[config.mk]
export PLATFORM = asap7
export DESIGN_NAME = serial_comparator_ctrl
export DESIGN_NICKNAME = d
export VERILOG_FILES = /design/src/rtl/serial_comparator_ctrl.sv
export SDC_FILE = /design/constraint.sdc
export NUM_CORES = 1
export LEC_CHECK = 0
export BUFFER_PORTS_ARGS = -buffer_cell BUFx2_ASAP7_75t_R
export CORE_ASPECT_RATIO = 0.9
export CORE_MARGIN = 1.5
export CORE_UTILIZATION = 25
export CORNER = BC
export DETAILED_ROUTE_END_ITERATION = 8
export PLACE_DENSITY_LB_ADDON = 0.05
export SKIP_LAST_GASP = 1
export SLEW_MARGIN = 40
export SYNTH_ARGS = -nofsm -noshare
export SYNTH_HDL_FRONTEND = slang
export SYNTH_SLANG_ARGS = --single-unit
[constraint.sdc]
# times in ps, capacitances in fF
create_clock -name clk -period 260 [get_ports clk]
set_input_delay 52 -clock clk [delete_from_list [all_inputs] [get_ports clk]]
set_output_delay 52 -clock clk [all_outputs]
set_load 5 [all_outputs]
[src/rtl/serial_comparator_ctrl.sv]
// serial_comparator_ctrl
//   Sequences a 2-bit magnitude-compare slice over WIDTH-bit unsigned operands.
//   The operands are captured on start, and one 2-bit digit pair is compared per
//   clock, most significant pair first. The result is reported as registered
//   one-hot gt/eq/lt flags together with a one-cycle done pulse.
//
//   state   | meaning
//   --------+-------------------------------------------------------------
//   IDLE    | waiting for start; flags hold the last result (or 0)
//   COMPARE | stepping through digit pairs, busy=1
//   DONE    | one-cycle done pulse; a new start may be accepted here
//
// Parameters
//   WIDTH      operand width in bits, even and >= 2
//   EARLY_EXIT 1: stop at the first unequal pair; 0: always scan every pair
//
// Ports
//   clk    rising-edge clock
//   rst    asynchronous active-high reset
//   start  request, sampled in IDLE and DONE only
//   a, b   operands, captured when start is accepted
//   busy   high while in COMPARE
//   done   one-cycle pulse, result valid from this cycle on
//   gt/eq/lt  one-hot compare result (A>B, A==B, A<B)
module serial_comparator_ctrl #(
    parameter int WIDTH      = 8,
    parameter bit EARLY_EXIT = 1'b1
) (
    input  logic             clk,
    input  logic             rst,
    input  logic             start,
    input  logic [WIDTH-1:0] a,
    input  logic [WIDTH-1:0] b,
    output logic             busy,
    output logic             done,
    output logic             gt,
    output logic             eq,
    output logic             lt
);

    localparam int NPAIR = WIDTH / 2;
    localparam int IW    = (NPAIR > 1) ? $clog2(NPAIR) : 1;
    localparam logic [IW-1:0] LAST_IDX = IW'(NPAIR - 1);

    typedef enum logic [1:0] {
        S_IDLE    = 2'd0,
        S_COMPARE = 2'd1,
        S_DONE    = 2'd2
    } state_t;

    state_t           state;
    logic [WIDTH-1:0] a_q;
    logic [WIDTH-1:0] b_q;
    logic [IW-1:0]    idx;
    logic             decided;
    logic             dec_gt;

    logic [1:0] pa;
    logic [1:0] pb;
    logic       slice_gt;
    logic       slice_lt;
    logic       slice_eq;

    // Digit-pair select as a decoded mux so the index never goes out of range.
    always_comb begin
        pa = 2'b00;
        pb = 2'b00;
        for (int i = 0; i < NPAIR; i++) begin
            if (idx == IW'(i)) begin
                pa = a_q[2*i +: 2];
                pb = b_q[2*i +: 2];
            end
        end
    end

    assign slice_gt = (pa > pb);
    assign slice_lt = (pa < pb);
    assign slice_eq = (pa == pb);

    always_ff @(posedge clk or posedge rst) begin
        if (rst) begin
            state   <= S_IDLE;
            a_q     <= '0;
            b_q     <= '0;
            idx     <= LAST_IDX;
            decided <= 1'b0;
            dec_gt  <= 1'b0;
            busy    <= 1'b0;
            done    <= 1'b0;
            gt      <= 1'b0;
            eq      <= 1'b0;
            lt      <= 1'b0;
        end else begin
            case (state)
                S_IDLE, S_DONE: begin
                    done <= 1'b0;
                    if (start) begin
                        a_q     <= a;
                        b_q     <= b;
                        idx     <= LAST_IDX;
                        decided <= 1'b0;
                        dec_gt  <= 1'b0;
                        gt      <= 1'b0;
                        eq      <= 1'b0;
                        lt      <= 1'b0;
                        busy    <= 1'b1;
                        state   <= S_COMPARE;
                    end else begin
                        state <= S_IDLE;
                    end
                end

                S_COMPARE: begin
                    if (EARLY_EXIT) begin
                        if (!slice_eq) begin
                            gt    <= slice_gt;
                            lt    <= slice_lt;
                            busy  <= 1'b0;
                            done  <= 1'b1;
                            state <= S_DONE;
                        end else if (idx == '0) begin
                            eq    <= 1'b1;
                            busy  <= 1'b0;
                            done  <= 1'b1;
                            state <= S_DONE;
                        end else begin
                            idx <= idx - 1'b1;
                        end
                    end else begin
                        // Constant-time scan: only the first unequal pair counts.
                        if (!decided && !slice_eq) begin
                            decided <= 1'b1;
                            dec_gt  <= slice_gt;
                        end
                        if (idx == '0) begin
                            // The last pair may itself be the deciding one, so
                            // the registered flag is not yet updated here.
                            if (decided) begin
                                gt <= dec_gt;
                                lt <= !dec_gt;
                            end else if (!slice_eq) begin
                                gt <= slice_gt;
                                lt <= slice_lt;
                            end else begin
                                eq <= 1'b1;
                            end
                            busy  <= 1'b0;
                            done  <= 1'b1;
                            state <= S_DONE;
                        end else begin
                            idx <= idx - 1'b1;
                        end
                    end
                end

                default: begin
                    busy  <= 1'b0;
                    done  <= 1'b0;
                    state <= S_IDLE;
                end
            endcase
        end
    end

endmodule

**Word-level counts from Yosys, hierarchy flattened**

Cells that the tools add are included.

- Word-level logic and storage cells: 63
- Register bits: 25
- Bits of input ports: 19
- Output and inout bits: 5

- $add $sub $neg: 1
- Equal/unequal tests: 12
- Multiplexer cells: 30
- Reduce and logical (&&, ||, !) cells: 9
- Magnitude comparators: 2

Operator list:

| kind | count |
|---|---|
| 2-bit two-way mux | 13 |
| 1-bit two-way mux | 11 |
| 2-bit != test (second input constant) | 5 |
| 1-bit one-hot mux with 2 select lines | 4 |
| 2-bit one-hot mux with 2 select lines | 2 |
| 4-bit AND reduction | 2 |
| 2-bit equality test (second input constant) | 3 |
| 2-bit by 1-bit equality test with 1-bit output (second input constant) | 2 |
| 2-bit logical NOT | 2 |
| 2-bit AND reduction | 2 |
| 3-bit != test (second input constant) | 1 |
| 3-bit AND reduction | 1 |
| 2-bit equality test | 1 |
| 2-bit greater-than comparator | 1 |
| 2-bit less-than comparator | 1 |
| 2-bit nonzero test | 1 |
| 2-bit OR reduction | 1 |
| 2-bit by 1-bit subtractor with 2-bit output (second input constant) | 1 |

**Longest topological paths before layout**

Gate-level depths: netlist (run 1).

- Word-level depth: 8
- Depth in mapped cells: 7
- Depth with buffers taken out: 6

**Least setup slack after synthesis (run 1)**

OpenSTA, ideal clock, no wires.

- Kind: flip-flop to flip-flop
- Start point: register idx[0]
- End point: register busy
- Stages on the path, launching flop included: 8
- Period minus slack after synthesis: 219.0 ps
- Data required time: 244.5 ps
- Arrival time: 203.5 ps
- Path slack: 41.0 ps
- Library setup time: 15.5 ps
- Buffers on the path: 1
- Cell sequence: DFFASRHQNx1 BUFx6f NAND2x1 OA211x2 OA211x2 OR4x2 OR4x1 AOI22x1

- Word-level cells in the longest chain between the ends: 8
- Elaborated cells on any way between the ends: 17
- Those cells by class: 5 x eq/ne; 10 x mux; 2 x reduce/logical

Ends and longest elaborated chain:

| element | line | source |
|---|---|---|
| from (decl) | 54 | `logic [IW-1:0] idx;` |
| from (signal assigned) | 127 | `idx <= idx - 1'b1;` |
| from (signal assigned) | 151 | `idx <= idx - 1'b1;` |
| 2-bit logical NOT | 69, 121 |  |
| 2-bit two-way mux (4 in a row) | 69 | `if (idx == IW'(i)) begin` |
| 2-bit equality test | 78 | `assign slice_eq = (pa == pb);` |
| 1-bit two-way mux / 3-bit != test (equally long branches) | -- |  |
| 1-bit one-hot mux with 2 select lines / 2-bit AND reduction (equally long branches) | -- |  |
| to (signal assigned) | 88 | `busy <= 1'b0;` |
| to (signal assigned) | 118 | `busy <= 1'b0;` |
| to (signal assigned) | 123 | `busy <= 1'b0;` |
| to (decl) | 34 | `output logic busy,` |

Parallel ways exist; a longest one is shown, timed or not.
A chain may end at the register's enable or synchronous reset.

**Final worst setup path (run 1)**

Ends and elaborated chain as after synthesis.

==> run_results.csv, run 1 <==
group,metric,value,unit
setup_path,crit_fanout,7,
clock_tree,htree_levels,1,
sta,clock.fmax,4210,MHz
sta,finClkSkew,2.85,ps
clock_tree,clk_pin_slew,30,ps
sta,finalCriticalPeriod,238,ps
routing,vias,1209,
synth,yosysSeqAreaShare,49.1,%
outcome,run_status,"finished, final reports clean",
placed_design,numPortBuffers,23,
cells_and_area,syn2layout_area_growth,25.3,%
cells_and_area,fin_util,32.9,%
setup_path,crit_chain,"INVx1, AO211x2, AOI211x1, OR4x2, OR4x1, AOI22x1",
synth,syn_area_per_cell,0.153,µm²
grt,grt_pass1_wl,605,µm
synth,synth_cell_types,22,
cells_and_area,nNetsFinal,191,
synth,syn_area,18.5,µm²
setup_path,cp_slowest_cell,"DFFASRHQNx1",
routing,detail-route-antenna-nets,0,
setup_path,endpoint_kind,"flip-flop",
setup_path,arrival,263,ps
cells_and_area,multiInputGateArea,8.43,µm²
cells_and_area,diodes,0,
clock_tree,cts_resized,0,
sta,setup-tns-final,0,ps
routing,first_pass_iters,4,
setup_path,critPathLaunchType,"flip-flop",
synth,yosys_warnings,1,
setup_path,critPathBufInv,1,
die,initial_utilization,26.3,%
cells_and_area,final_common_cell,"BUFx2",
placed_design,dp_hpwl,289,µm
sta,rsz0062_at_grt,"no",
placed_design,dpl_cell_area,23.0,µm²
power,clockPowerShare,7.2,%
cells_and_area,fill_cells,374,
cells_and_area,layout_common_cells,"BUFx2, DFFASRHQNx1, TIEHIx1, NAND2x1, OA21x2",
sta,period_share,91.4,%
grt,overflow,0,
power,pwr-share-seq,36.2,%
die,chipHeight,11.2,µm
clock_tree,root_buffer,"BUFx2",
die,die_area,135,µm²
power,power.internal,488,µW
sta,slew_headroom,63.2,%
setup_path,cpPeakStageDelay,63,ps
sta,setup_viol_count_final,0,
sta,finalHoldViolations,0,
clock_tree,postCtsHoldBufs,0,
clock_tree,cts_tree,"built",
routing,first_iter_violations,23,
sta,holdWs,27.1,ps
cells_and_area,regArea,9.10,µm²
power,power.leakage,0.0106,µW
sta,report.final.slew_viol_count,0,
power,power_frac_comb,56.6,%
die,io_pins,24,
synth,synthCells,121,
clock_tree,clk_path_buf_depth,2,
synth,synth_top_flop_cell,"DFFASRHQNx1",
power,power,807,µW
clock_tree,numClockSinks,24,
cells_and_area,stdcell_area,23.2,µm²
cells_and_area,drive_gt1_share,44.1,%
sta,worst_pin_slew,118,ps
routing,post-route-drc-count,0,
power,ir_drop,4.56,mV
min_path,hold_class,"input pin to flip-flop",
setup_path,crit_type,"flip-flop to flip-flop",
placed_design,gp_congestion,0.527,
power,swShare,39.5,%
routing,via_per_inst,5.30,
synth,ys_ff_latch,24,
grt,grt_max_degree,19,
power,powerDensity,34700,nW/µm²
routing,wirelength,364,µm
setup_path,cp_top_family,"simple AND/OR/NAND/NOR gates",
setup_path,crit_required,285,ps
clock_tree,postCtsSetupRepairBufs,0,
grt,grt.total_usage,3.48,%
synth,async_reset_ff_share,100,%
routing,wl_per_cell,1.60,µm
die,core,70.6,µm²
clock_tree,insertion_delay,36,ps
die,rows,29,
grt,grt_pass1_vias,1196,
die,die-width,12.1,µm
power,switchingPower,319,µW
job,maxCapViolCount,0,
clock_tree,cts_buffers,3,
-- cells in the mapped netlist, types with 2 or more instances --
| master | count | area [µm²] |
|---|---|---|
| AND2x2 | 8 | 0.700 |
| AO21x1 | 5 | 0.437 |
| BUFx2 | 3 | 0.219 |
| OA211x2 | 7 | 0.816 |
| NOR2x1 | 2 | 0.175 |
| INVx1 | 14 | 0.612 |
| OR2x2 | 4 | 0.350 |
| OA21x2 | 19 | 1.94 |
| NAND2x1 | 19 | 1.66 |
| AO211x2 | 4 | 0.933 |
| AOI211x1 | 2 | 0.350 |
| DFFASRHQNx1 | 24 | 9.10 |
-- layer usage --
metal / global-route usage [%] / routed length (µm)
M2: 8.19 / 164
M4: 1.31 / 25
M6: 0 / 0
M7: 0 / 0
M5: 1.38 / 17
M3: 6.18 / 157
-- kinds of logic (layout without fill, tap and decap cells) --
kind of cell / after synthesis / in the layout / synth area share (%)
and+or+nand+nor: 37 / 37 / 18.0
other: 1 / 24 / 0.236
DFF: 24 / 24 / 49.1
buffers and inverters: 18 / 44 / 5.27
AOI/OAI and AO/OA: 41 / 41 / 27.4
-- final timing paths --
kind / start / endpoint / slack (ps) / cells after the start
max in group asynchronous: rst / b_q[6]$_DFFE_PP0P_ / 175 / 3
max: idx[0]$_DFFE_PP1P_ / busy$_DFFE_PP0P_ / 22 / 6
max reg2reg: idx[0]$_DFFE_PP1P_ / busy$_DFFE_PP0P_ / 22 / 6
min in group asynchronous: rst / b_q[5]$_DFFE_PP0P_ / 29 / 2
min reg2reg: busy$_DFFE_PP0P_ / busy$_DFFE_PP0P_ / 42 / 1
min: b[3] / b_q[3]$_DFFE_PP0P_ / 27 / 2
-- power groups by stage --
stage                     combinational, µW  clock (µW)  sequential (µW)
final                                   457        58.1              292
after global routing                    481        64.1              297
after CTS                               462        60.4              294
after detailed placement                460           0              299
after global placement                  460           0              299
after floorplan                         403           0              292
-- sequential cells by signal (all words and copies together), names as in the netlist --
name,flops
busy,1
idx,2
state,2
gt,1
b_q,8
lt,1
eq,1
a_q,8
-- layout make-up --
cell class,count,share of cell area [%]
multi-input combinational,78,36.3
inverter,14,2.63
tie,24,4.52
timing repair buffer,27,9.22
sequential,24,39.1
clock buffer,3,0.941
tap,58,7.28
-- stage by stage --
step	worst slack (ps)	std cells
after floorplan	41.0	144
after global placement	26.9	225
after detailed placement	24.2	225
after CTS	21.6	228
after global routing	16.3	228
final	22.4	228
-- worst reg2reg max path, stage delays in order, from the launching register on --
cell and delay [ps]:
DFFASRHQNx1 63, INVx1 31, AO211x2 31, AOI211x1 19
OR4x2 42, OR4x1 30, AOI22x1 11
(Power assumes the default switching activity.)
==> inputs of run 2 (changes only) <==
--- a/config.mk
+++ b/config.mk
@@ -11,7 +11,7 @@
 export CORE_UTILIZATION = 25
 export CORNER = BC
 export DETAILED_ROUTE_END_ITERATION = 8
-export PLACE_DENSITY_LB_ADDON = 0.05
+export GPL_TIMING_DRIVEN = 0
 export SKIP_LAST_GASP = 1
 export SLEW_MARGIN = 40
 export SYNTH_ARGS = -nofsm -noshare
==> run 2 against run 1 <==
  * Final area decreased by 0.44%
  * Critical path type unchanged
  * Largest cell class unchanged
  * Clock-buffer cell count is the same
  * Core utilization shrank 0.14 points
  * Flip-flop and latch count is the same
  * Clock skew up 1.5 ps
  * Setup slack worse by 0.61 ps
==> run_results.csv, run 2 (synthesis results as in run 1) <==
group,metric,value,unit
grt,use_m2,8.20,%
setup_path,crit_fanout,6,
cells_and_area,layout_common_cells,"BUFx2, DFFASRHQNx1, TIEHIx1, NAND2x1, OA21x2",
clock_tree,htree_levels,1,
cells_and_area,multiInputGateArea,8.43,µm²
routing,wl_per_cell,1.47,µm
clock_tree,postCtsHoldBufs,0,
clock_tree,numClockSinks,24,
sta,setup-tns-final,0,ps
sta,worst_pin_slew,162,ps
cells_and_area,layout.cells.non_filler,228,
sta,clock.fmax,4200,MHz
routing,via_per_inst,5.25,
placed_design,dpl_cell_area,22.9,µm²
grt,grt-busiest-layer,"M2",
sta,setup_viol_count_final,0,
cells_and_area,fin_util,32.8,%
die,chipHeight,11.2,µm
clock_tree,root_buffer,"BUFx2",
routing,detail-route-antenna-nets,0,
sta,report.final.slew_viol_count,0,
cells_and_area,syn2layout_area_growth,24.8,%
clock_tree,cts_tree,"built",
die,initial_utilization,26.3,%
clock_tree,clk_path_buf_depth,2,
die,core,70.6,µm²
setup_path,endpoint_kind,"flip-flop",
job,maxCapViolCount,0,
cells_and_area,diodes,0,
placed_design,numPortBuffers,23,
sta,holdWs,26.3,ps
power,power_frac_comb,56.4,%
grt,grt_max_degree,25,
grt,overflow,0,
sta,rsz0062_at_grt,"no",
power,switchingPower,316,µW
grt,grt.total_usage,3.15,%
cells_and_area,fill_cells,366,
grt,grtUsagem3,4.88,%
outcome,run_status,"finished, final reports clean",
routing,first_pass_iters,2,
routing,wirelength,335,µm
setup_path,crit_type,"flip-flop to flip-flop",
clock_tree,cts_buffers,3,
power,power.leakage,0.0104,µW
die,rows,29,
power,clockPowerShare,7.0,%
clock_tree,cts_resized,0,
power,power.internal,484,µW
clock_tree,insertion_delay,37,ps
routing,first_iter_violations,23,
routing,vias,1196,
clock_tree,clk_pin_slew,29,ps
setup_path,arrival,263,ps
grt,grt_pass1_vias,1087,
cells_and_area,largest_registers,"a_q x8, b_q x8",
setup_path,critPathLaunchType,"flip-flop",
die,die-width,12.1,µm
sta,finalCriticalPeriod,238,ps
power,pwr-share-seq,36.6,%
cells_and_area,stdcell_area,23.1,µm²
placed_design,gp_congestion,0.499,
power,ir_drop,5.54,mV
sta,finClkSkew,4.33,ps
sta,finalHoldViolations,0,
die,die_area,135,µm²
power,swShare,39.5,%
cells_and_area,final_common_cell,"BUFx2",
placed_design,dp_hpwl,254,µm
power,powerDensity,34600,nW/µm²
cells_and_area,nNetsFinal,191,
routing,post-route-drc-count,0,
cells_and_area,regArea,9.10,µm²
min_path,hold_class,"input pin to flip-flop",
grt,use_m4,1.68,%
setup_path,crit_required,285,ps
placed_design,placed_cells,225,
sta,period_share,91.6,%
sta,slew_headroom,49.3,%
clock_tree,postCtsSetupRepairBufs,0,
die,io_pins,24,
cells_and_area,drive_gt1_share,44.1,%
grt,grt_pass1_wl,549,µm
[run 2: changes by cell type in the layout (fill, tap and decap cells not counted)]
cell / delta
BUFx6f: -1
BUFx2: +3
BUFx3: -2
[run 2: path summary, 6_finish.rpt]
path,slack [ps],cells after the start,from,to
setup / recovery,22,6,idx[1]$_DFFE_PP1P_,busy$_DFFE_PP0P_
hold / removal,26,2,b[1],b_q[1]$_DFFE_PP0P_
setup reg to reg,22,6,idx[1]$_DFFE_PP1P_,busy$_DFFE_PP0P_
hold reg to reg,41,1,busy$_DFFE_PP0P_,busy$_DFFE_PP0P_
max in group asynchronous,148,2,rst,idx[1]$_DFFE_PP1P_
min in group asynchronous,47,2,rst,b_q[7]$_DFFE_PP0P_
[run 2: final cells by class]
type                       instances  area share (%)
buffer                             4            1.58
timing repair buffer              23            7.25
tap                               58            7.31
clock buffer                       3           0.945
multi-input combinational         78            36.4
tie                               24            4.54
inverter                          14            2.65
sequential                        24            39.3
[run 2: metrics by stage]
step / total power (µW) / setup slack (ps)
after floorplan: 694 / 41.0
after detailed placement: 751 / 26.2
after CTS: 806 / 22.4
after global placement: 750 / 26.5
final: 800 / 21.8
after global routing: 832 / 15.8
[run 2: layer usage]
metal	part of all wire [%]	up-vias	wire, µm
M6	0	0	0
M4	11	8	36
M7	0	-	0
M1	-	481	-
M3	39	64	129
M2	47	643	156
M5	3.6	0	12
[run 2: worst max-delay path, cell delays in order (launching register included)]
cell and delay, ps:
DFFASRHQNx1 60, INVx1 24, OA211x2 40, OA211x2 23
OR4x2 36, OR4x1 30, AOI22x1 11
[run 2: power by group through the flow]
| stage | Combinational (µW) | Sequential (µW) | Clock (µW) |
|---|---|---|---|
| after global routing | 475 | 298 | 59.4 |
| after detailed placement | 453 | 298 | 0 |
| after global placement | 452 | 298 | 0 |
| after floorplan | 403 | 292 | 0 |
| final | 451 | 293 | 55.8 |
| after CTS | 455 | 293 | 56.8 |
